===== src/rtl/cbus_rr_arbiter.sv =====
// cbus_rr_arbiter: shares one CBus port between NUM_PORTS cache requesters.
// One grant per transaction, held for the whole burst until ready && last.
//
// Ports:
//   clk, resetn       clock; synchronous active-low reset
//   ireqs[NUM_PORTS]  requests from the caches
//   iresps[NUM_PORTS] responses to the caches (only the granted one is live)
//   oreq              request to the downstream bus
//   oresp             response from the downstream bus
//   busy              high while a granted transaction is in flight
//   grant_idx         index of the granted port, valid while busy
//
// Build option: define CBUS_ARB_FIXED_PRIO_EN for fixed priority
// (lowest index wins); otherwise round-robin via rr_ptr.

package cbus_pkg;

   typedef enum logic [3:0] {
      MLEN1  = 4'd0,
      MLEN2  = 4'd1,
      MLEN4  = 4'd3,
      MLEN8  = 4'd7,
      MLEN16 = 4'd15
   } cbus_len_t;

   typedef struct packed {
      logic        valid;
      logic        is_write;
      logic [2:0]  size;
      logic [31:0] addr;
      logic [3:0]  strobe;
      logic [31:0] data;
      cbus_len_t   len;
   } cbus_req_t;

   typedef struct packed {
      logic        ready;
      logic        last;
      logic [31:0] data;
   } cbus_resp_t;

endpackage

module cbus_rr_arbiter
   import cbus_pkg::*;
#(
   parameter int NUM_PORTS = 2
) (
   input  logic       clk,
   input  logic       resetn,
   input  cbus_req_t  ireqs  [NUM_PORTS],
   output cbus_resp_t iresps [NUM_PORTS],
   output cbus_req_t  oreq,
   input  cbus_resp_t oresp,
   output logic       busy,
   output logic [$clog2(NUM_PORTS)-1:0] grant_idx
);

   localparam int IDX_BITS = $clog2(NUM_PORTS);

   typedef enum logic {
      IDLE = 1'b0,
      BUSY = 1'b1
   } state_t;

   state_t state;
   state_t state_nxt;

   logic [IDX_BITS-1:0] grant_nxt;
   logic [IDX_BITS-1:0] grant_inc;
   logic [IDX_BITS-1:0] win_idx;
   logic                win_found;
   logic                beat_seen;
   logic                beat_seen_nxt;
   logic                done;
   logic [NUM_PORTS-1:0] req_valid;
   cbus_req_t           gnt_req;

   always_comb begin
      for (int i = 0; i < NUM_PORTS; i++) begin
         req_valid[i] = ireqs[i].valid;
      end
   end

   assign gnt_req = ireqs[grant_idx];
   assign done    = oresp.ready && oresp.last;

   // pointer just past the current grant, wrapping at NUM_PORTS
   always_comb begin
      grant_inc = grant_idx + IDX_BITS'(1);
      if (grant_idx == IDX_BITS'(NUM_PORTS - 1)) begin
         grant_inc = '0;
      end
   end

`ifdef CBUS_ARB_FIXED_PRIO_EN

   // descending scan: the lowest valid index is written last and wins
   always_comb begin
      win_found = 1'b0;
      win_idx   = '0;
      for (int i = NUM_PORTS - 1; i >= 0; i--) begin
         if (req_valid[i]) begin
            win_found = 1'b1;
            win_idx   = IDX_BITS'(i);
         end
      end
   end

`else

   logic [IDX_BITS-1:0] rr_ptr;
   logic [IDX_BITS-1:0] rr_nxt;
   logic [IDX_BITS-1:0] cand;
   logic [IDX_BITS:0]   rr_sum;

   // scan rr_ptr+k (mod NUM_PORTS) for descending k so that the
   // smallest offset from rr_ptr is the one that sticks
   always_comb begin
      win_found = 1'b0;
      win_idx   = '0;
      rr_sum    = '0;
      cand      = '0;
      for (int k = NUM_PORTS - 1; k >= 0; k--) begin
         rr_sum = {1'b0, rr_ptr} + (IDX_BITS+1)'(k);
         if (rr_sum >= (IDX_BITS+1)'(NUM_PORTS)) begin
            rr_sum = rr_sum - (IDX_BITS+1)'(NUM_PORTS);
         end
         cand = rr_sum[IDX_BITS-1:0];
         if (req_valid[cand]) begin
            win_found = 1'b1;
            win_idx   = cand;
         end
      end
   end

   // granted port drops to lowest priority only on a real completion
   always_comb begin
      rr_nxt = rr_ptr;
      if (state == BUSY && done) begin
         rr_nxt = grant_inc;
      end
   end

   always_ff @(posedge clk) begin
      if (!resetn) begin
         rr_ptr <= '0;
      end else begin
         rr_ptr <= rr_nxt;
      end
   end

`endif

   always_ff @(posedge clk) begin
      if (!resetn) begin
         state     <= IDLE;
         grant_idx <= '0;
         beat_seen <= 1'b0;
      end else begin
         state     <= state_nxt;
         grant_idx <= grant_nxt;
         beat_seen <= beat_seen_nxt;
      end
   end

   always_comb begin
      state_nxt     = state;
      grant_nxt     = grant_idx;
      beat_seen_nxt = beat_seen;
      oreq          = '0;
      busy          = 1'b0;
      unique case (state)
         IDLE: begin
            beat_seen_nxt = 1'b0;
            if (win_found) begin
               state_nxt = BUSY;
               grant_nxt = win_idx;
            end
         end
         BUSY: begin
            busy = 1'b1;
            oreq = gnt_req;
            if (done) begin
               state_nxt     = IDLE;
               beat_seen_nxt = 1'b0;
            end else if (oresp.ready) begin
               beat_seen_nxt = 1'b1;
            end else if (!gnt_req.valid && !beat_seen) begin
               // abandoned before any data moved
               state_nxt = IDLE;
            end
         end
         default: begin
            state_nxt = IDLE;
         end
      endcase
   end

   // only the granted port ever sees ready/last
   always_comb begin
      for (int i = 0; i < NUM_PORTS; i++) begin
         iresps[i] = '0;
         if (state == BUSY && grant_idx == IDX_BITS'(i)) begin
            iresps[i] = oresp;
         end
      end
   end

endmodule


===== config.mk =====
export PLATFORM = asap7
export DESIGN_NAME = cbus_rr_arbiter
export DESIGN_NICKNAME = d
export VERILOG_FILES = /design/src/rtl/cbus_rr_arbiter.sv
export SDC_FILE = /design/constraint.sdc
export NUM_CORES = 1
export LEC_CHECK = 0
export BUFFER_PORTS_ARGS = -buffer_cell BUFx2_ASAP7_75t_R
export CAP_MARGIN = 20
export CORE_ASPECT_RATIO = 1.5
export CORE_MARGIN = 0.75
export CORE_UTILIZATION = 37
export CORNER = TC
export CTS_BUF_LIST = BUFx4_ASAP7_75t_R BUFx8_ASAP7_75t_R
export DETAILED_ROUTE_END_ITERATION = 12
export PLACE_DENSITY = 0.92
export SETUP_SLACK_MARGIN = 30.0
export SKIP_CTS_REPAIR_TIMING = 1
export SYNTH_ARGS = -nofsm -noshare
export SYNTH_HDL_FRONTEND = slang
export SYNTH_SLANG_ARGS = --single-unit

===== constraint.sdc =====
# times in ps, capacitances in fF
create_clock -name clk -period 310 [get_ports clk]
set_clock_uncertainty 5 [all_clocks]
set_input_delay 46.5 -clock clk [delete_from_list [all_inputs] [get_ports clk]]
set_output_delay 46.5 -clock clk [all_outputs]
set_load 1 [all_outputs]

===== asap7_excerpts/config.mk =====
# Some lines of asap7/config.mk
# A value set with ?= is a default, which the design's own settings replace.
export DONT_USE_CELLS          = *x1p*_ASAP7* *xp*_ASAP7*
export DONT_USE_CELLS          += SDF* ICG*
export MIN_ROUTING_LAYER       ?= M2
export MIN_CLK_ROUTING_LAYER   ?= M4
export MAX_ROUTING_LAYER       ?= M7

===== asap7_excerpts/tech.lef =====
# Some lines of asap7/lef/asap7_tech_1x_201209.lef
LAYER M1
  TYPE ROUTING ;
  DIRECTION VERTICAL ;
  PITCH 0.036 ;
  WIDTH 0.018 ;
END M1
LAYER M2
  TYPE ROUTING ;
  DIRECTION HORIZONTAL ;
  WIDTH 0.018 ;
  PITCH 0.045 0.036 ;
END M2
LAYER M3
  TYPE ROUTING ;
  DIRECTION VERTICAL ;
  PITCH 0.036 ;
  WIDTH 0.018 ;
END M3
LAYER M4
  TYPE ROUTING ;
  DIRECTION HORIZONTAL ;
  PITCH 0.048 ;
  WIDTH 0.024 ;
END M4
LAYER M5
  TYPE ROUTING ;
  DIRECTION VERTICAL ;
  PITCH 0.048 ;
  WIDTH 0.024 ;
END M5
LAYER M6
  TYPE ROUTING ;
  DIRECTION HORIZONTAL ;
  PITCH 0.064 ;
  WIDTH 0.032 ;
END M6
LAYER M7
  TYPE ROUTING ;
  DIRECTION VERTICAL ;
  PITCH 0.064 ;
  WIDTH 0.032 ;
  TYPE ROUTING ;
  DIRECTION VERTICAL ;
END M7
# Some lines of asap7/lef/asap7sc7p5t_28_R_1x_220121a.lef
SITE asap7sc7p5t
  CLASS CORE ;
  SIZE 0.054 BY 0.270 ;
END asap7sc7p5t

===== asap7_excerpts/setRC.tcl =====
# Some lines of asap7/setRC.tcl
# Resistance in kohm and capacitance in fF, per um of wire. Final timing uses extracted values instead.
set_layer_rc -layer M2 -resistance 4.62311E-02 -capacitance 1.84542E-01
set_layer_rc -layer M3 -resistance 3.63251E-02 -capacitance 1.53955E-01
set_layer_rc -layer M4 -resistance 2.03083E-02 -capacitance 1.89434E-01
set_layer_rc -layer M5 -resistance 1.93005E-02 -capacitance 1.71593E-01
set_layer_rc -layer M6 -resistance 1.18619E-02 -capacitance 1.76146E-01
set_layer_rc -layer M7 -resistance 1.25311E-02 -capacitance 1.47030E-01
set_wire_rc -signal -resistance 3.23151E-02 -capacitance 1.73323E-01
set_wire_rc -clock -resistance 5.13971E-02 -capacitance 1.44549E-01

===== asap7_excerpts/cells.lib =====
/* An excerpt, not the whole library; the values are those that the flow read. It holds, for a
   selection of cell families, the type with the most instances after synthesis of the first run. It
   also covers part of the worst setup path after layout of the first run. Delay tables are given
   for some arcs of that path. The other tables are samples, cut to their first index points. Units
   and nominal conditions, the same in each file, are given once. Other cells, attributes and tables
   are omitted. */
/* asap7/lib/NLDM/asap7sc7p5t_AO_RVT_TT_nldm_211120.lib.gz */
library (asap7sc7p5t_AO_RVT_TT_nldm_211120) {
  delay_model : table_lookup;
  capacitive_load_unit (1,ff);
  leakage_power_unit : "1pW";
  time_unit : "1ps";
  voltage_unit : "1V";
  nom_temperature : 25;
  nom_voltage : 0.7;
  operating_conditions (PVT_0P7V_25C) {
    process : 1;
    temperature : 25;
    voltage : 0.7;
  }
  power_lut_template (power_template_7x7_x1) {
    variable_1 : input_transition_time;
    variable_2 : total_output_net_capacitance;
  }
  cell (AO21x1_ASAP7_75t_R) {
    area : 0.08748;
    leakage_power () {
      value : 121.333;
    }
    pin (Y) {
      direction : output;
      function : "(A1 * A2) + (B)";
      max_capacitance : 46.08;
      internal_power () {
        related_pin : "B";
        when : "(!A1 * !A2)";
        rise_power (power_template_7x7_x1) {
          index_1 ("5, 10, 20");
          index_2 ("0.72, 1.44, 2.88");
          values ( \
            "0.101072, 0.105126, 0.108445", \
            "0.096912, 0.100737, 0.104178", \
            "0.092836, 0.0960597, 0.100402" \
          );
        }
      }
    }
    pin (A1) {
      direction : input;
      capacitance : 0.556025;
    }
    pin (A2) {
      direction : input;
      capacitance : 0.57002;
    }
    pin (B) {
      direction : input;
      capacitance : 0.570737;
    }
  }
}
/* asap7/lib/NLDM/asap7sc7p5t_INVBUF_RVT_TT_nldm_220122.lib.gz */
library (asap7sc7p5t_INVBUF_RVT_TT_nldm_211120) {
  lu_table_template (delay_template_7x7_x1) {
    variable_1 : input_net_transition;
    variable_2 : total_output_net_capacitance;
  }
  cell (BUFx2_ASAP7_75t_R) {
    area : 0.0729;
    leakage_power () {
      value : 136.426;
    }
    pin (Y) {
      direction : output;
      function : "A";
      max_capacitance : 92.16;
      timing () {
        related_pin : "A";
        timing_sense : positive_unate;
        timing_type : combinational;
        cell_fall (delay_template_7x7_x1) {
          index_1 ("5, 10, 20, 40, 80, 160, 320");
          index_2 ("1.44, 2.88, 5.76, 11.52, 23.04, 46.08, 92.16");
          values ( \
            "18.469, 21.5177, 26.7805, 36.4587, 55.2937, 92.8053, 167.651", \
            "20.1543, 23.2247, 28.4881, 38.1668, 57.0363, 94.5265, 169.396", \
            "23.8343, 26.8191, 32.0155, 41.7962, 60.6564, 98.2173, 173.081", \
            "30.2713, 33.4216, 38.7057, 48.4234, 67.1997, 104.667, 179.54", \
            "39.1506, 42.5447, 48.1008, 57.9234, 76.8625, 114.324, 189.127", \
            "51.4428, 55.2048, 61.1634, 71.2342, 90.1515, 127.804, 202.553", \
            "67.8243, 72.1925, 78.8022, 89.4095, 108.375, 145.638, 220.33" \
          );
        }
      }
    }
    pin (A) {
      direction : input;
      capacitance : 0.534279;
    }
  }
}
/* asap7/lib/NLDM/asap7sc7p5t_SEQ_RVT_TT_nldm_220123.lib */
library (asap7sc7p5t_SEQ_RVT_TT_nldm_220123) {
  cell (DFFHQNx1_ASAP7_75t_R) {
    area : 0.2916;
    leakage_power () {
      value : 229.737;
    }
    pin (QN) {
      direction : output;
      function : "IQN";
      max_capacitance : 46.08;
    }
    pin (CLK) {
      direction : input;
      capacitance : 0.474736;
    }
    pin (D) {
      direction : input;
      capacitance : 0.558822;
    }
    ff (IQN,IQNN) {
      clocked_on : "CLK";
      next_state : "!D";
    }
  }
}
/* asap7/lib/NLDM/asap7sc7p5t_SIMPLE_RVT_TT_nldm_211120.lib.gz */
library (asap7sc7p5t_SIMPLE_RVT_TT_nldm_211120) {
  lu_table_template (delay_template_7x7_x1) {
    variable_1 : input_net_transition;
    variable_2 : total_output_net_capacitance;
  }
  power_lut_template (power_template_7x7_x1) {
    variable_1 : input_transition_time;
    variable_2 : total_output_net_capacitance;
  }
  cell (AND2x2_ASAP7_75t_R) {
    area : 0.08748;
    leakage_power () {
      value : 149.786;
    }
    pin (Y) {
      direction : output;
      function : "(A * B)";
      max_capacitance : 92.16;
      internal_power () {
        related_pin : "B";
        rise_power (power_template_7x7_x1) {
          index_1 ("5, 10");
          index_2 ("1.44, 2.88");
          values ( \
            "0.175097, 0.183024", \
            "0.171715, 0.179555" \
          );
        }
      }
    }
    pin (A) {
      direction : input;
      capacitance : 0.483326;
    }
    pin (B) {
      direction : input;
      capacitance : 0.526322;
    }
  }
  cell (AND2x4_ASAP7_75t_R) {
    area : 0.1458;
    pin (Y) {
      direction : output;
      function : "(A * B)";
      max_capacitance : 184.32;
      timing () {
        related_pin : "B";
        timing_sense : positive_unate;
        timing_type : combinational;
        cell_fall (delay_template_7x7_x1) {
          index_1 ("5, 10, 20, 40, 80, 160, 320");
          index_2 ("2.88, 5.76, 11.52, 23.04, 46.08, 92.16, 184.32");
          values ( \
            "18.3162, 21.3482, 26.6195, 36.3017, 55.1706, 92.8013, 167.824", \
            "19.9531, 23.0185, 28.2811, 37.9827, 56.8738, 94.4759, 169.524", \
            "23.5853, 26.6441, 31.7598, 41.4438, 60.4536, 98.0235, 173.079", \
            "29.9107, 33.0329, 38.357, 48.0821, 66.9339, 104.49, 179.53", \
            "38.7101, 42.114, 47.6299, 57.5061, 76.3985, 113.999, 188.973", \
            "51.1006, 54.7865, 60.7765, 70.838, 89.8479, 127.557, 202.445", \
            "68.4431, 72.7594, 79.2852, 89.8106, 108.917, 146.392, 221.453" \
          );
        }
      }
    }
    pin (A) {
      direction : input;
      capacitance : 1.02282;
    }
    pin (B) {
      direction : input;
      capacitance : 0.986417;
    }
  }
}

-- After elaboration in Yosys (flattened, before gate mapping)
Index checks and enable logic that the tools add are counted.
- add/sub/neg operators: 4
- reduce and logical (&&, ||, !) cells: 8
- magnitude comparators: 5
- eq/ne operators: 1
- multiplexer cells: 26
- bitwise logic cells: 3
- operators by type and width (cell ; number):
    77-bit 2-to-1 mux ; 4
    34-bit 2-to-1 mux ; 2
    1-bit 2-to-1 mux ; 18
    1-bit logical AND ; 5
    2-bit greater-or-equal comparator (second input constant) ; 2
    1-bit by 2-bit less-than comparator with 1-bit output (second input constant) ; 2
    1-bit one-hot mux with 2 select lines ; 2
    3-bit by 2-bit != test with 1-bit output (second input constant) ; 1
    1-bit by 1-bit adder with 2-bit output (second input constant) ; 1
    1-bit by 2-bit greater-or-equal comparator with 1-bit output (second input constant) ; 1
    1-bit logical NOT ; 2
    1-bit NOT ; 2
    1-bit NOT with 2-bit output ; 1
    2-bit AND reduction ; 1
    1-bit subtractor (second input constant) ; 2
    1-bit adder (second input constant) ; 1
- output and inout bits: 147
- register bits after elaboration: 4
- input port bits: 190

-- Depth between registers and ports, before layout
Gate-level depths: netlist of the first run.
- word-level depth: 10
- depth in mapped cells: 5
- depth with buffers taken out: 3

-- Worst setup path before layout of the first run
No wires, ideal clock.
- path type: reg2out
- from: reg grant_idx
- to: out oreq[28] (netlist bit)
- path buffers: 2
- data arrival time: 189.9 ps
- stages on the path, launching flop included: 6
- slack: 68.6 ps
- cells stage by stage: DFFHQNx1 BUFx12f BUFx12f AND2x4 AO21x1 AND2x4
- RTL lines (what ; RTL line ; text):
    from (decl) ; 56 ; output logic [$clog2(NUM_PORTS)-1:0] grant_idx
    from (signal assigned) ; 162 ; grant_idx <= grant_nxt;
    to (decl) ; 53 ; output cbus_req_t oreq,

-- Use of the excerpt's cells after synthesis of the first run
- cells by type (cell type ; number ; area (µm²)):
    AND2x2 ; 119 ; 10.410
    AO21x1 ; 77 ; 6.736
    AND2x4 ; 70 ; 10.206
    BUFx2 ; 16 ; 1.166
    DFFHQNx1 ; 4 ; 1.166
    other types (16) ; 71 ; 7.713
    total ; 357 ; 37.398

-- Slew, load and delay along the final worst setup path of the first run
Loads are pin plus wire capacitance. Wire resistance can move a delay away from a plain table lookup.
- path type: reg2out
- clock arrival at the launching flip-flop: 43.5 ps
- arc by arc (cell type ; pins ; transitions ; wire delay to the input (ps) ; slew at the input (ps) ; load (fF) ; cell delay (ps) ; output arrival (ps)):
    DFFHQNx3 ; CLK to QN ; rise to fall ; 0.0 ; 9.9 ; 7.67 ; 84.0 ; 127.4
    BUFx12f ; A to Y ; fall to fall ; 0.4 ; 45.3 ; 37.72 ; 36.7 ; 164.5
    AND2x2 ; A to Y ; fall to fall ; 8.6 ; 41.5 ; 0.72 ; 30.8 ; 203.9
    AO21x1 ; B to Y ; fall to fall ; 0.1 ; 8.6 ; 1.15 ; 23.5 ; 227.5
    AND2x4 ; B to Y ; fall to fall ; 0.1 ; 12.9 ; 0.57 ; 18.5 ; 246.1
    BUFx2 ; A to Y ; fall to fall ; 0.0 ; 7.5 ; 1.15 ; 18.7 ; 264.8
- data arrival time: 264.9 ps
- required time: 258.5 ps
- slack: -6.4 ps

==> results.json, run 1 <==
{
  "outcome": "finished with violations",
  "violations": "setup timing",
  "critPathCaptureType": "output pin",
  "ys_ff_latch": 4,
  "clkTransAtPathRegs_ps": 11,
  "whs_path_depth": 2,
  "yosysUniqueCellTypes": 21,
  "dieArea_um2": 134,
  "first_pass_iters": 4,
  "dpl_worst_slack_ps": 28.4,
  "worstPathMaxFanout": 38,
  "yosysTopAreaCellShare": 0.278,
  "totalWireLength_um": 1470,
  "h-tree-depth": 1,
  "fin_nets": 870,
  "rsz0062_at_grt": "true",
  "wl_m4_um": 235,
  "critPathLaunchType": "register",
  "ys_seq_area_frac": 0.0312,
  "rows": 45,
  "crit_type": "register to output pin",
  "power_density_nw_per_um2": 4810,
  "critPathArrivalTime_ps": 265,
  "maxSlewHeadroom": 0.813,
  "clk_path_buf_depth": 2,
  "drive_gt1_frac": 0.816,
  "yosysTopAreaCell": "AND2x2",
  "syn2layout_area_growth_pct": 71.2,
  "worst_slew_pin_slew_ps": 59.9,
  "core_area_um2": 99.1,
  "fill_cells": 512,
  "overflow": 0,
  "drt.antenna.violating_nets": 0,
  "cts_buffers": 3,
  "critPathRequiredTime_ps": 259,
  "antenna_cells": 0,
  "synth_common_cells": "AND2x2 (119), AO21x1 (77), AND2x4 (70)",
  "routedWlPerCell_um": 1.91,
  "drt_iter0_markers": 89,
  "finalSetupViolations": 54,
  "final-seq-area_um2": 1.20,
  "synth_flop_cell": "DFFHQNx1",
  "p_leak_nw": 72.2,
  "grt_pass1_wl_um": 2180,
  "port-buffer-count": 336,
  "place_hpwl_um": 1250,
  "fin_crit_ps": 316,
  "place_inst": 759,
  "synth_nets": 547,
  "root_buffer": "BUFx4",
  "io_pins": 337,
  "multi_input_area_um2": 32.0,
  "slew_violations": 0,
  "synth.avg_cell_area_um2": 0.105,
  "vias_per_cell": 6.03,
  "grt_max_degree": 45,
  "peakVddDrop_mv": 1.42,
  "final_hold_viol_count": 0,
  "num_vias": 4639,
  "fmax_mhz": 3160,
  "track_usage": 0.121,
  "timing.final.crit_share": 1.02,
  "synth_most_common_cell": "AND2x2",
  "m3_length_um": 641,
  "die_h_um": 13.8,
  "layout_setup_ws_ps": -6.40,
  "instances_no_fill": 769,
  "synth.top_cells.by_area": "AND2x2 (28%), AND2x4 (27%), AO21x1 (18%)",
  "wl_m2_um": 438,
  "gp_congestion": 0.676,
  "post-route-util": 0.646,
  "clock_latency_ps": 45,
  "cts_tree": "built",
  "hold_class": "primary input to register",
  "yosys_warnings": 1,
  "drv_cap": 0,
  "chipWidth_um": 9.71,
  "synthCells": 357,
  "async_flop_share": 0,
  "clkSinkCount": 4,
  "grt_pass1_vias": 4629,
  "rr_worst_depth": 5,
  "start_util": 0.377,
  "syn_area_um2": 37.4,
  "drc_errors": 0
}
## cells by family after synthesis
group	count (synthesis)	share of synthesized area
and+or+nand+nor	231	0.651
DFF	4	0.0312
AOI/OAI and AO/OA	83	0.201
buffers and inverters	39	0.117
## final timing paths
kind                   from  slack, ps         to
setup / recovery  grant_idx         -6   oreq[58]
hold / removal       resetn         18  beat_seen
setup reg to reg  grant_idx         88      state
hold reg to reg   beat_seen         63  beat_seen
## worst max-delay path, stage by stage (launching register included)
cell	delay, ps
DFFHQNx3	84
BUFx12f	37
AND2x2	31
AO21x1	23
AND2x4	19
BUFx2	19
## registers in the layout (all words and copies together), names as in the netlist
signal and flops:
beat_seen 1, grant_idx 1, state 1, rr_ptr 1
## stage by stage
step / cell area, µm² / hold slack [ps] / setup TNS (ps) / total power (W)
finish: 64.0 / 18.2 / -176 / 0.000308
global route: 64.0 / 17.2 / -592 / 0.000320
CTS: 62.4 / 18.1 / -881 / 0.000299
detailed placement: 62.0 / 61.4 / 0 / 0.000269
global placement: 62.0 / 60.5 / 0 / 0.000265
floorplan: 37.4 / 43.4 / 0 / 0.000184
## placed cells by master, fill, tap and decap left out
cell type  instances
OA21x2             2
INVx1              1
NOR2x2             1
OAI21x1            1
DFFHQNx3           1
INVx4              1
BUFx6f             9
BUFx10             1
AND3x1            36
BUFx4              5
OR3x1              1
NAND2x1            4
AOI21x1            1
INVx6              1
DFFHQNx1           3
BUFx3             10
AO32x1             1
OA31x2             1
BUFx4f             1
BUFx2            328
AND2x2           117
BUFx12f            4
AND2x4            72
AO21x1            77
## area by class of cell
cell class / instances / share of cell area
clock buffer: 4 / 0.00638
sequential: 4 / 0.0187
multi-input combinational: 314 / 0.499
inverter: 3 / 0.00387
tap: 90 / 0.0410
timing repair buffer: 354 / 0.431
## per-layer routing
| layer | vias to the layer above | part of all wire | track usage |
|---|---|---|---|
| M1 | 1798 | - | - |
| M2 | 2183 | 0.30 | 0.227 |
| M3 | 467 | 0.44 | 0.225 |
| M4 | 191 | 0.16 | 0.0795 |
| M5 | 0 | 0.10 | 0.0639 |
| M6 | 0 | 0 | 0 |
| M7 | - | 0 | 0 |
## report_power, final
part / switching (W) / total, W / internal (W)
clock: 0.00000683 / 0.0000296 / 0.0000228
combinational: 0.0000985 / 0.000260 / 0.000161
sequential: 0.00000165 / 0.0000188 / 0.0000172
Power figures use the tool's default switching activity.
==> run 2: changes to the inputs <==
--- a/config.mk
+++ b/config.mk
@@ -8,7 +8,6 @@
 export BUFFER_PORTS_ARGS = -buffer_cell BUFx2_ASAP7_75t_R
 export CAP_MARGIN = 20
 export CORE_ASPECT_RATIO = 1.5
-export CORE_MARGIN = 0.75
 export CORE_UTILIZATION = 37
 export CORNER = TC
 export CTS_BUF_LIST = BUFx4_ASAP7_75t_R BUFx8_ASAP7_75t_R
==> results.json, run 2 (synthesis gave the netlist of run 1 again) <==
{
  "cp-endpoint": "oreq[18]",
  "rsz0062_at_grt": "true",
  "drt.antenna.violating_nets": 0,
  "fmax_mhz": 3090,
  "fin_crit_ps": 323,
  "clock_latency_ps": 45,
  "violations": "setup timing",
  "cp_slowest_cell": "DFFHQNx3",
  "track_usage": 0.115,
  "crit_family": "flip-flops",
  "peakVddDrop_mv": 1.23,
  "h-tree-depth": 1,
  "rr_worst_depth": 6,
  "cts_buffers": 3,
  "grt_pass1_vias": 4606,
  "grt_max_degree": 74,
  "slew_violations": 0,
  "worstPathMaxFanout": 18,
  "timing.final.crit_share": 1.04,
  "critPathCaptureType": "output pin",
  "r2r-start": "grant_idx",
  "maxSlewHeadroom": 0.820,
  "rows": 45,
  "path_depth": 6,
  "clkTransAtPathRegs_ps": 12,
  "drv_cap": 0,
  "design_power_total_w": 0.000351,
  "drt_iter0_markers": 110,
  "syn2layout_area_growth_pct": 90.8,
  "num_vias": 4881,
  "p_leak_nw": 89.4,
  "die_h_um": 14.3,
  "port-buffer-count": 336,
  "cp_cell_sequence": "BUFx6f, BUFx12f, AND2x2, AO21x1, AND2x2, BUFx2",
  "fill_cells": 443,
  "mostFrequentLayoutCells": "BUFx2 (278), AND2x4 (100), AND2x2 (89)",
  "first_pass_iters": 4,
  "root_buffer": "BUFx4",
  "reg2reg_to": "state",
  "critPathLaunchType": "register",
  "final_hold_viol_count": 0,
  "critPathRequiredTime_ps": 259,
  "power_density_nw_per_um2": 4920,
  "crit_start": "grant_idx",
  "io_pins": 337,
  "chipWidth_um": 10.2,
  "drc_errors": 0,
  "final_common_cell": "BUFx2",
  "cpPeakStageDelay_ps": 86,
  "critPathArrivalTime_ps": 272,
  "crit_type": "register to output pin",
  "hold_class": "primary input to register",
  "instances_no_fill": 789,
  "gp_congestion": 0.635,
  "place_hpwl_um": 1290,
  "core_area_um2": 99.1,
  "grt_pass1_wl_um": 2190,
  "reg2reg_slack_ps": 79,
  "overflow": 0,
  "vias_per_cell": 6.19,
  "routedWlPerCell_um": 2.16,
  "layout_setup_ws_ps": -13.4,
  "start_util": 0.377,
  "place_inst": 757,
  "fin_nets": 890,
  "clk_path_buf_depth": 2,
  "antenna_cells": 0,
  "crit_top_cell": "AND2x2",
  "cts_tree": "built",
  "clkSinkCount": 4,
  "dieArea_um2": 146,
  "cp_num_buf_inv": 3,
  "outcome": "finished with violations",
  "finalSetupViolations": 106,
  "drive_gt1_frac": 0.821,
  "worst_slew_pin_slew_ps": 57.5,
  "totalWireLength_um": 1710
}
==> run 2: cell types whose count changed in the layout (fill, tap and decap cells not counted), moves of 7 or more <==
cell     before  now
BUFx6f        9   42
AND2x2      117   89
AND2x4       72  100
BUFx2       328  278
BUFx3        10   41
BUFx12f       4   11
==> run 2: area by class of cell <==
type,count,area [µm²],area share
multi-input combinational,314,33.6,0.471
timing repair buffer,373,33.2,0.465
tap,90,2.62,0.0368
sequential,4,1.20,0.0168
clock buffer,4,0.408,0.00572
inverter,3,0.248,0.00347
timing repair inverter,1,0.102,0.00143
==> run 2: worst min-delay path by stage <==
stage	startpoint	endpoint	cells after the start
global placement	beat_seen	beat_seen	2
finish	resetn	beat_seen	2
detailed placement	beat_seen	beat_seen	2
CTS	resetn	beat_seen	2
floorplan	resetn	beat_seen	1
global route	resetn	beat_seen	2
==> run 2: where the power goes <==
group          leakage (nW)  switching (W)  internal (W)
Sequential             1.00     0.00000177     0.0000172
Clock                 0.477     0.00000712     0.0000228
Combinational          87.9       0.000109      0.000193
Total                  89.4       0.000118      0.000233
==> run 2: layer usage <==
layer	share of wire	vias up	track usage	wire (µm)
M3	0.47	475	0.217	796
M2	0.28	2380	0.204	476
M7	0	-	0	0
M6	0	0	0	0
M1	-	1838	-	-
M5	0.090	0	0.0632	154
M4	0.16	188	0.0827	281
==> run 2: through the flow <==
step,setup TNS [ps],setup slack [ps],util,hold WS [ps],instance area (µm²)
after global placement,0,24.1,0.624,60.4,61.8
after CTS,-1023,-22.5,0.628,18.9,62.2
after floorplan,0,68.6,-,43.4,37.4
after global routing,-1367,-19.8,0.720,20.2,71.4
final,-728,-13.4,0.720,20.4,71.4
after detailed placement,0,24.2,0.624,61.9,61.8
==> run 3: changes to the inputs <==
--- a/config.mk
+++ b/config.mk
@@ -12,7 +12,9 @@
 export CORNER = TC
 export CTS_BUF_LIST = BUFx4_ASAP7_75t_R BUFx8_ASAP7_75t_R
 export DETAILED_ROUTE_END_ITERATION = 12
+export MAX_ROUTING_LAYER = M5
 export PLACE_DENSITY = 0.92
+export REMOVE_ABC_BUFFERS = 1
 export SETUP_SLACK_MARGIN = 30.0
 export SKIP_CTS_REPAIR_TIMING = 1
 export SYNTH_ARGS = -nofsm -noshare
==> results.json, run 3 (synthesis gave the netlist of run 1 again) <==
{
  "io_pins": 337,
  "layout_setup_ws_ps": -8.93,
  "finalSetupViolations": 51,
  "min_to": "beat_seen",
  "fin_nets": 884,
  "port-buffer-count": 336,
  "reg2reg_slack_ps": 75,
  "wl_m2_um": 478,
  "gp_congestion": 0.656,
  "use_m4": 0.0735,
  "whs_path_depth": 2,
  "totalWireLength_um": 1630,
  "grt_busiest_layer": "M3",
  "routedWlPerCell_um": 2.08,
  "cts_buffers": 3,
  "final_area_um2": 70.3,
  "place_hpwl_um": 1270,
  "reg2reg_to": "state",
  "rows": 45,
  "clkSinkCount": 4,
  "use_m2": 0.207,
  "final_common_cell": "BUFx2",
  "chipWidth_um": 10.2,
  "grt_pass1_vias": 4553,
  "clk_path_buf_depth": 2,
  "hold_start": "resetn",
  "wl_m4_um": 254,
  "dieArea_um2": 146,
  "placed_area_um2": 61.7,
  "antenna_cells": 0,
  "hold_class": "primary input to register",
  "timing.final.crit_share": 1.03,
  "drt_iter0_markers": 122,
  "clock_latency_ps": 45,
  "critPathArrivalTime_ps": 267,
  "drv_cap": 0,
  "num_vias": 4673,
  "r2r-start": "grant_idx",
  "grtUsagem3": 0.210,
  "critPathCaptureType": "output pin",
  "worstPathMaxFanout": 67,
  "post-route-util": 0.710,
  "violations": "setup timing",
  "drc_errors": 0,
  "core_area_um2": 99.1,
  "cts_tree": "built",
  "grt_pass1_wl_um": 2150,
  "design_power_total_w": 0.000340,
  "vias_per_cell": 5.97,
  "rsz0062_at_grt": "true",
  "p_leak_nw": 89.1,
  "critPathRequiredTime_ps": 259,
  "final_hold_viol_count": 0,
  "track_usage": 0.149,
  "maxSlewHeadroom": 0.586,
  "worst_slew_pin_slew_ps": 133,
  "peakVddDrop_mv": 1.71,
  "worst_hold_slack_ps": 19.2,
  "power_density_nw_per_um2": 4840,
  "critPathLaunchType": "register",
  "drive_gt1_frac": 0.820,
  "start_util": 0.377,
  "h-tree-depth": 1,
  "overflow": 0,
  "crit_type": "register to output pin",
  "fin_crit_ps": 319,
  "m3_length_um": 722,
  "syn2layout_area_growth_pct": 88.0,
  "die_h_um": 14.3,
  "clkTransAtPathRegs_ps": 11,
  "root_buffer": "BUFx4",
  "drt.antenna.violating_nets": 0,
  "mostFrequentLayoutCells": "BUFx2 (281), AND2x2 (109), AND2x4 (80)",
  "grt_max_degree": 68,
  "rr_worst_depth": 6,
  "first_pass_iters": 4,
  "outcome": "finished with violations",
  "fmax_mhz": 3140,
  "slew_violations": 0
}
-- run 3: cell types whose count changed in the layout (fill, tap and decap cells not counted), sizes merged --
cell | previous run | this run
BUF | 377 | 372
INV | 4 | 3
-- run 3: worst max path at each step --
stage,to,from,cells past startpoint
3_5_place_dp,oreq[55],grant_idx,5
4_1_cts,oreq[55],grant_idx,5
6_report,oreq[2],state,4
3_3_place_gp,oreq[24],grant_idx,5
2_1_floorplan,oreq[76],grant_idx,3
5_1_grt,oreq[75],state,4
-- run 3: power breakdown --
group	internal [W]	switching, W	total, W
registers	0.0000172	0.00000169	0.0000189
clock network	0.0000228	0.00000668	0.0000295
logic	0.000187	0.000105	0.000292
-- run 3: worst max-delay path, stage by stage (launching register included) --
cell and delay (ps):
DFFHQNx1 69, INVx3 12, BUFx8 40, AND2x2 47, BUFx3 19
-- run 3: area by class of cell --
cell class | count | area (µm²)
Timing Repair Buffer | 368 | 33.4
Sequential cell | 4 | 1.20
Fill cell | 468 | 28.8
Clock buffer | 4 | 0.408
Inverter | 3 | 0.233
Tap cell | 90 | 2.62
Multi-Input combinational cell | 314 | 32.4
-- run 3: metal layers --
metal  part of all wire  vias up
M1                    -     1826
M2                 0.29     2189
M3                 0.44      456
M4                 0.16      202
M5                 0.11        0
M6                    0        0
M7                    0        -
-- run 3: stage by stage --
stage	setup slack [ps]	setup TNS (ps)	std cells
final	-8.93	-130	783
after detailed placement	32.7	0	757
after floorplan	-364	-46409	321
after global routing	-9.05	-431	783
after CTS	-14.6	-852	761
after global placement	35.2	0	757
